[src/rtl/seg_msg_decoder.sv]
// Seven-segment loopback decoder: glitch filter, glyph decode, and framed-message checker.
// Optional macro SEGDEC_ERRCNT_EN splits uio_out into 4-bit match and error counters.
module seg_msg_decoder #(
    parameter int unsigned HOLD = 1
) (
    input  logic       clk,
    input  logic       rst_n,
    input  logic       ena,
    input  logic [7:0] ui_in,
    input  logic [7:0] uio_in,
    output logic [7:0] uo_out,
    output logic [7:0] uio_out,
    output logic [7:0] uio_oe
);

    localparam logic [2:0] HOLD_R  = 3'(HOLD);
    localparam logic [4:0] C_BLANK = 5'h00;
    localparam logic [4:0] C_DP    = 5'h01;
    localparam logic [3:0] LAST_POS = 4'd12;

    typedef enum logic [1:0] {S_IDLE, S_MSG, S_END} state_t;

    function automatic logic [4:0] f_decode(input logic [7:0] p);
        case (p)
            8'h00:   f_decode = 5'h00;
            8'h80:   f_decode = 5'h01;
            8'h5B:   f_decode = 5'h02;
            8'h4F:   f_decode = 5'h03;
            8'h15:   f_decode = 5'h04;
            8'h7E:   f_decode = 5'h05;
            8'h0E:   f_decode = 5'h06;
            8'h5F:   f_decode = 5'h07;
            8'h3E:   f_decode = 5'h08;
            default: f_decode = 5'h1F;
        endcase
    endfunction

    // Message body after the dp marker: S E n O L G U L G O n U L
    function automatic logic [4:0] f_expect(input logic [3:0] pos);
        case (pos)
            4'd0:    f_expect = 5'h02;
            4'd1:    f_expect = 5'h03;
            4'd2:    f_expect = 5'h04;
            4'd3:    f_expect = 5'h05;
            4'd4:    f_expect = 5'h06;
            4'd5:    f_expect = 5'h07;
            4'd6:    f_expect = 5'h08;
            4'd7:    f_expect = 5'h06;
            4'd8:    f_expect = 5'h07;
            4'd9:    f_expect = 5'h05;
            4'd10:   f_expect = 5'h04;
            4'd11:   f_expect = 5'h08;
            4'd12:   f_expect = 5'h06;
            default: f_expect = 5'h1F;
        endcase
    endfunction

    logic [7:0] r_s1;
    logic [7:0] r_cand;
    logic [7:0] r_last;
    logic [2:0] r_run;
    state_t     r_state, w_state_n;
    logic [3:0] r_pos, w_pos_n;
    logic [4:0] r_code;
    logic       r_valid, r_match, r_error;
    logic       w_accept, w_match, w_error;
    logic [4:0] w_code;
    logic       w_unused;

    // r_last suppresses re-accepting the same pattern, so a short glitch that
    // returns to the already-accepted symbol does not emit it twice.
    assign w_accept = (r_run == HOLD_R) && (r_cand != r_last);
    assign w_code   = f_decode(r_cand);
    assign w_unused = &{1'b0, ena, uio_in};

    always_ff @(posedge clk or negedge rst_n) begin
        if (!rst_n) begin
            r_s1   <= '0;
            r_cand <= '0;
            r_last <= '0;
            r_run  <= HOLD_R;
        end else begin
            r_s1 <= ui_in;
            if (r_s1 != r_cand) begin
                r_cand <= r_s1;
                r_run  <= 3'd1;
            end else if (r_run != HOLD_R) begin
                r_run <= r_run + 3'd1;
            end
            if (w_accept) r_last <= r_cand;
        end
    end

    always_ff @(posedge clk or negedge rst_n) begin
        if (!rst_n) begin
            r_state <= S_IDLE;
            r_pos   <= '0;
        end else begin
            r_state <= w_state_n;
            r_pos   <= w_pos_n;
        end
    end

    always_comb begin
        w_state_n = r_state;
        w_pos_n   = r_pos;
        w_match   = 1'b0;
        w_error   = 1'b0;
        if (w_accept) begin
            case (r_state)
                S_IDLE: begin
                    if (w_code == C_DP) begin
                        w_state_n = S_MSG;
                        w_pos_n   = '0;
                    end
                end
                S_MSG: begin
                    if (w_code == f_expect(r_pos)) begin
                        if (r_pos == LAST_POS) w_state_n = S_END;
                        else                   w_pos_n   = r_pos + 4'd1;
                    end else begin
                        w_error   = 1'b1;
                        w_pos_n   = '0;
                        w_state_n = (w_code == C_DP) ? S_MSG : S_IDLE;
                    end
                end
                S_END: begin
                    w_pos_n = '0;
                    if (w_code == C_BLANK) begin
                        w_match   = 1'b1;
                        w_state_n = S_IDLE;
                    end else begin
                        w_error   = 1'b1;
                        w_state_n = (w_code == C_DP) ? S_MSG : S_IDLE;
                    end
                end
                default: begin
                    w_state_n = S_IDLE;
                    w_pos_n   = '0;
                end
            endcase
        end
    end

    always_ff @(posedge clk or negedge rst_n) begin
        if (!rst_n) begin
            r_code  <= '0;
            r_valid <= 1'b0;
            r_match <= 1'b0;
            r_error <= 1'b0;
        end else begin
            if (w_accept) r_code <= w_code;
            r_valid <= w_accept;
            r_match <= w_match;
            r_error <= w_error;
        end
    end

`ifdef SEGDEC_ERRCNT_EN
    logic [3:0] r_mcnt;
    logic [3:0] r_ecnt;

    always_ff @(posedge clk or negedge rst_n) begin
        if (!rst_n) begin
            r_mcnt <= '0;
            r_ecnt <= '0;
        end else begin
            if (w_match) r_mcnt <= r_mcnt + 4'd1;
            if (w_error) r_ecnt <= r_ecnt + 4'd1;
        end
    end

    assign uio_out = {r_ecnt, r_mcnt};
`else
    logic [7:0] r_mcnt;

    always_ff @(posedge clk or negedge rst_n) begin
        if (!rst_n)       r_mcnt <= '0;
        else if (w_match) r_mcnt <= r_mcnt + 8'd1;
    end

    assign uio_out = r_mcnt;
`endif

    assign uo_out = {r_error, r_match, r_valid, r_code};
    assign uio_oe = '1;

endmodule

[config.mk]
export PLATFORM = asap7
export DESIGN_NAME = seg_msg_decoder
export DESIGN_NICKNAME = d
export VERILOG_FILES = /design/src/rtl/seg_msg_decoder.sv
export SDC_FILE = /design/constraint.sdc
export NUM_CORES = 1
export LEC_CHECK = 0
export BUFFER_PORTS_ARGS = -buffer_cell BUFx2_ASAP7_75t_R
export CAP_MARGIN = 0
export CORE_MARGIN = 1
export CORE_UTILIZATION = 35
export CORNER = TC
export CTS_CLUSTER_SIZE = 30
export DETAILED_ROUTE_END_ITERATION = 16
export HOLD_SLACK_MARGIN = 5.0
export PLACE_DENSITY = 0.58
export SLEW_MARGIN = 0
export SYNTH_ARGS = -nofsm -noshare
export SYNTH_HDL_FRONTEND = slang
export SYNTH_SLANG_ARGS = --single-unit
[constraint.sdc]
# times in ps, capacitances in fF
create_clock -name clk -period 1120 [get_ports clk]
set_input_delay 280 -clock clk [delete_from_list [all_inputs] [get_ports clk]]
set_output_delay 280 -clock clk [all_outputs]
set_load 1 [all_outputs]
==> results of run 1 <==
flip-flops by register name, indices dropped and copies added, names as in the netlist, 2 cells and up:
name	flops
r_run	3
r_last	8
r_s1	8
r_state	2
r_pos	4
r_cand	8
uio_out	8
r_code	5
per-stage QoR:
| step | instance area, µm² | instances |
|---|---|---|
| floorplan | 41.3 | 321 |
| global placement | 43.6 | 399 |
| detailed placement | 43.6 | 399 |
| CTS | 44.3 | 406 |
| global route | 44.3 | 406 |
| finish | 44.3 | 406 |
metal layers:
| layer | vias up | routed length (µm) | global-route usage |
|---|---|---|---|
| M3 | 110 | 298 | 0.0935 |
| M6 | 0 | 0 | 0 |
| M1 | 916 | - | - |
| M5 | 0 | 16 | 0.0138 |
| M2 | 1328 | 239 | 0.107 |
| M7 | - | 0 | 0 |
| M4 | 21 | 43 | 0.0159 |
cells in the mapped netlist (all sizes together) (2+ instances only):
| library cell | n |
|---|---|
| OR2 | 4 |
| AOI21 | 6 |
| DFFASRHQN | 49 |
| AND2 | 10 |
| OR4 | 2 |
| NAND2 | 14 |
| AO22 | 2 |
| AND3 | 10 |
| OR5 | 2 |
| OA211 | 2 |
| OA21 | 15 |
| INV | 37 |
| BUF | 23 |
| XNOR2 | 27 |
| AO21 | 16 |
| AND4 | 13 |
| OAI21 | 3 |
| AND5 | 4 |
| OR3 | 10 |
| NOR2 | 11 |
worst max path at each step:
stage,startpoint,endpoint,slack (ps),cells after the start
finish,r_cand[5],uio_out[7],590,9
global route,r_cand[5],uio_out[7],573,9
CTS,r_cand[5],uio_out[7],586,9
detailed placement,r_cand[5],uio_out[7],592,9
global placement,r_cand[5],uio_out[7],593,9
floorplan,r_cand[5],uio_out[7],705,11
power by group through the flow:
stage,Sequential [mW],Clock (mW),Combinational [mW]
floorplan,0.0408,0,0.0101
global placement,0.0420,0,0.0103
detailed placement,0.0420,0,0.0104
CTS,0.0406,0.0255,0.0104
global route,0.0408,0.0266,0.0111
finish,0.0406,0.0246,0.0104
area by class of cell:
class,instances,area share
multi-input cells,155,0.382
well taps,76,0.0501
repair buffers,25,0.0412
clock inverters,1,0.00165
inverters,37,0.0366
clock buffers,6,0.0129
tie cells,57,0.0563
flip-flops and latches,49,0.420
logic make-up (layout without fill, tap and decap cells):
logic type / count (synthesis) / after routing / synth area share
compound gates: 46 / 46 / 0.122
xor+xnor: 28 / 28 / 0.118
buf+inv: 60 / 69 / 0.0870
flops: 49 / 49 / 0.478
other cells: 1 / 57 / 0.00112
simple gates: 81 / 81 / 0.194
==> key figures, run 1 <==
Status
  • Outcome: finished, final reports clean

Timing
  • Min cycle time layout: 530 ps
  • Final Hold Viols: 0
  • Worst Setup Slack, final: 590 ps
  • Setup Viol. Count Final: 0
  • WHS: 51.6 ps
  • Highest clock rate: 1890 MHz
  • Max_slew headroom: 0.316
  • Setup_tns: 0 ps
  • RSZ-0062 raised after global routing: no
  • Final number of max-transition violations: 0
  • Worst slew pin tran: 219 ps
  • Clk_skew: 5.69 ps
  • Final period util: 0.473

Clock tree
  • H-tree depth: 2
  • Clk buf depth: 2
  • Hold buffers post-CTS: 0
  • Clock root buffer: BUFx2
  • TritonCTS Buffers: 5
  • CTS clk-pin slew, worst paths: 43 ps
  • Clock Latency Late Sink: 56 ps
  • Clock sinks: 49
  • Postcts setup bufs: 0
  • CTS tree: built
  • PostCTS Resize Cnt: 0

Floorplanning
  • Floorplan row count: 38
  • Starting Density: 0.362
  • Core footprint: 107 µm²
  • Die area: 157 µm²
  • Io pins: 43
  • Die X: 12.5 µm
  • Die H: 12.5 µm

Worst hold path
  • Hold EP: r_cand[5]
  • Hold path cells: 1
  • Hold Path Class: reg2reg
  • Hold Crit Start: r_s1[5]

Synth
  • #FFs+latches synth: 49
  • Synth area leader: DFFASRHQNx1
  • Ys async rst share: 1.00
  • Area contributors post-synth: DFFASRHQNx1, XNOR2x2, INVx1, OA21x2, AO21x1
  • Distinct cells, synth: 27
  • Post-synthesis sequential area ratio: 0.478
  • Ys flop type: DFFASRHQNx1
  • Synthesized area: 38.9 µm²
  • Synth Area per Inst: 0.147 µm²
  • YS warnings: 1
  • Post-synthesis instance total: 265
  • Post-synth top area share: 0.478

GRT
  • All-Layer GR Usage: 0.0470
  • Total grt overflow: 0
  • Number of global-route vias before repair: 2169
  • Global-route wire length before repair: 996 µm
  • Largest net degree at the start of global routing: 50

Place
  • Hpwl dp: 445 µm
  • Pre-CTS WS: 592 ps
  • # port buffers: 25
  • GPL Wtd Cong: 0.520

Finish
  • N_diodes: 0
  • Layout Area Growth over Synthesis: 13.8%
  • Final nets: 349
  • Share of layout cells above drive strength 1: 0.258
  • Commonest cells after routing, fill and taps aside: TIEHIx1, DFFASRHQNx1, INVx1
  • Fillers: 559
  • Area of the multi-input gates: 16.9 µm²
  • Storage element area: 18.6 µm²
  • Util after Layout: 0.412
  • Commonest non-fill, non-tap cell in the layout: TIEHIx1

Power and ir drop
  • Gate power share: 0.138
  • Reg power frac: 0.537
  • Sw frac: 0.314
  • Net switching power: 0.0238 mW
  • Peak supply drop: 0.000639 V
  • Power per cell area: 1710 nW/µm²
  • Pleak: 31.6 nW
  • Int Power: 0.0518 mW
  • Power Total: 0.0756 mW
  • Power share of the clock group: 0.325

Worst setup path
  • Worst path bufs/invs: 0
  • Max stage delay cell, worst path: OR4x1
  • Reg2Reg Setup Slack: 590 ps
  • Crit end category: flip-flop
  • Cell repeated most along the worst path: OR3x1
  • Critical Path RT: 1160 ps
  • CP max FO: 27
  • Crit-path leading delay family: simple AND/OR/NAND/NOR gates
  • Reg2reg end: uio_out[7]
  • CP max stage delay: 113 ps
  • CP Cell Sequence: XNOR2x1 -> AND4x1 -> AND5x1 -> OR4x1 -> OR5x1 -> OR3x1 -> OR3x1 -> OR3x1 -> XNOR2x1
  • Kind of critical path: reg2reg
  • Worst r2r src: r_cand[5]
  • WP data arrival: 570 ps
  • R2r worst-path depth: 9
  • Setup crit start kind: flip-flop

Route
  • Vias per cell: 5.85
  • Avg WL per Cell: 1.47 µm
  • Antenna-violating nets left: 0
  • Initial DRC count: 70
  • 1st-pass router iterations: 4
  • DRC viols: 0
  • DR vias: 2375
  • Total Wirelength: 597 µm

Run
  • Max_cap viols: 0
Power figures use the tool's default switching activity.
==> run 2, diff against run 1 <==
==> constraint.sdc (replaced) <==
# times in ps, capacitances in fF
create_clock -name clk -period 545 [get_ports clk]
set_input_delay 136.25 -clock clk [delete_from_list [all_inputs] [get_ports clk]]
set_output_delay 136.25 -clock clk [all_outputs]
set_load 1 [all_outputs]
==> key figures, run 2 (synthesized netlist as in run 1, its figures left out) <==
Timing
  • Min cycle time layout: 438 ps
  • WHS: 51.3 ps
  • RSZ-0062 raised after global routing: no
  • Worst slew pin tran: 247 ps
  • Clk_skew: 7.30 ps
  • Final Hold Viols: 0
  • Final number of max-transition violations: 0
  • Setup_tns: 0 ps
  • Final period util: 0.804
  • Highest clock rate: 2280 MHz
  • Setup Viol. Count Final: 0
  • Max_slew headroom: 0.227

Finish
  • Fillers: 587
  • Commonest cells after routing, fill and taps aside: TIEHIx1, DFFASRHQNx1, INVx1
  • Commonest non-fill, non-tap cell in the layout: TIEHIx1
  • Final nets: 350
  • N_diodes: 0
  • Share of layout cells above drive strength 1: 0.262
  • Storage element area: 18.6 µm²
  • Layout Area Growth over Synthesis: 14.1%
  • Area of the multi-input gates: 16.9 µm²

Clock tree
  • TritonCTS Buffers: 5
  • CTS tree: built
  • Clk buf depth: 2
  • H-tree depth: 2
  • Postcts setup bufs: 0
  • CTS clk-pin slew, worst paths: 42 ps
  • Clock sinks: 49
  • PostCTS Resize Cnt: 0
  • Clock root buffer: BUFx2
  • Hold buffers post-CTS: 0
  • Clock Latency Late Sink: 58 ps

Worst setup path
  • CP max FO: 9
  • CP Cell Sequence: XNOR2x1 -> AND4x1 -> AND5x1 -> OR4x1 -> OR5x1 -> OR3x1 -> OR3x1 -> OR3x1 -> XNOR2x1
  • Cell repeated most along the worst path: OR3x1
  • Max stage delay cell, worst path: DFFASRHQNx1
  • Critical Path RT: 585 ps
  • WP data arrival: 478 ps
  • R2r worst-path depth: 9
  • Setup crit start kind: flip-flop
  • Crit end category: flip-flop
  • CP max stage delay: 100 ps
  • Kind of critical path: reg2reg

GRT
  • All-Layer GR Usage: 0.0470
  • Largest net degree at the start of global routing: 50
  • Number of global-route vias before repair: 2218
  • Global-route wire length before repair: 1000 µm
  • Total grt overflow: 0

Power and ir drop
  • Power Total: 0.156 mW
  • Power per cell area: 3520 nW/µm²
  • Peak supply drop: 0.00122 V
  • Pleak: 31.8 nW

Worst hold path
  • Hold path cells: 1
  • Hold Path Class: reg2reg

Route
  • M4 WL: 31 µm
  • M3 WL post-DR: 295 µm
  • Avg WL per Cell: 1.47 µm
  • Initial DRC count: 68
  • DR vias: 2413
  • DRC viols: 0
  • 1st-pass router iterations: 4
  • Total Wirelength: 599 µm
  • DR top layer: M5
  • M2 Wirelength: 255 µm
  • Antenna-violating nets left: 0
  • Vias per cell: 5.91

Floorplanning
  • Die area: 157 µm²
  • Floorplan row count: 38
  • Die H: 12.5 µm
  • Starting Density: 0.362
  • Core footprint: 107 µm²
  • Io pins: 43
  • Die X: 12.5 µm

Place
  • Hpwl dp: 447 µm
  • GPL Wtd Cong: 0.519
  • # port buffers: 25

Run
  • Max_cap viols: 0

Status
  • Outcome: finished, final reports clean
run 2: cell count changes in the layout (fill, tap and decap cells not counted), sizes merged:
cell and change:
BUF +2
run 2: area by class of cell:
cell class | instances | share of cell area
inverter | 37 | 0.0365
clock buffer | 7 | 0.0138
tap | 76 | 0.0499
timing repair buffer | 26 | 0.0430
multi-input combinational | 155 | 0.380
sequential | 49 | 0.419
clock inverter | 1 | 0.00164
tie | 57 | 0.0562
run 2: final timing paths:
path / from / to / slack [ps]
setup / recovery: r_cand[5] / uio_out[7] / 107
hold / removal: r_s1[5] / r_cand[5] / 51
setup reg to reg: r_cand[5] / uio_out[7] / 107
hold reg to reg: r_s1[5] / r_cand[5] / 51
max in group asynchronous: rst_n / r_run[0] / 319
min in group asynchronous: rst_n / r_pos[1] / 105
run 2: stage by stage:
| step | instance area [µm²] | cells | worst slack [ps] | utilization |
|---|---|---|---|---|
| floorplan | 41.3 | 321 | 130 | - |
| global placement | 43.7 | 400 | 112 | 0.407 |
| detailed placement | 43.7 | 400 | 111 | 0.407 |
| CTS | 44.4 | 408 | 105 | 0.413 |
| global route | 44.4 | 408 | 92.6 | 0.413 |
| finish | 44.4 | 408 | 107 | 0.413 |
run 2: report_power, final:
group          total [mW]  leakage [nW]  internal, mW  switching [mW]
Clock              0.0513         0.725        0.0181          0.0332
Combinational      0.0213          22.7       0.00995          0.0113
Sequential         0.0835          8.30        0.0786         0.00481
Total               0.156          31.8         0.107          0.0494
run 2: metal layers:
layer / GRT usage / up-vias
M1: - / 920
M2: 0.110 / 1374
M3: 0.0927 / 99
M4: 0.0139 / 20
M5: 0.0130 / 0
M6: 0 / 0
M7: 0 / -
run 2: critical path: cells and delay by family, from the launching register on:
family           cells  cell delay [ps]
XOR/XNOR             2               48
AND/OR/NAND/NOR      7              270
flip-flops           1              100
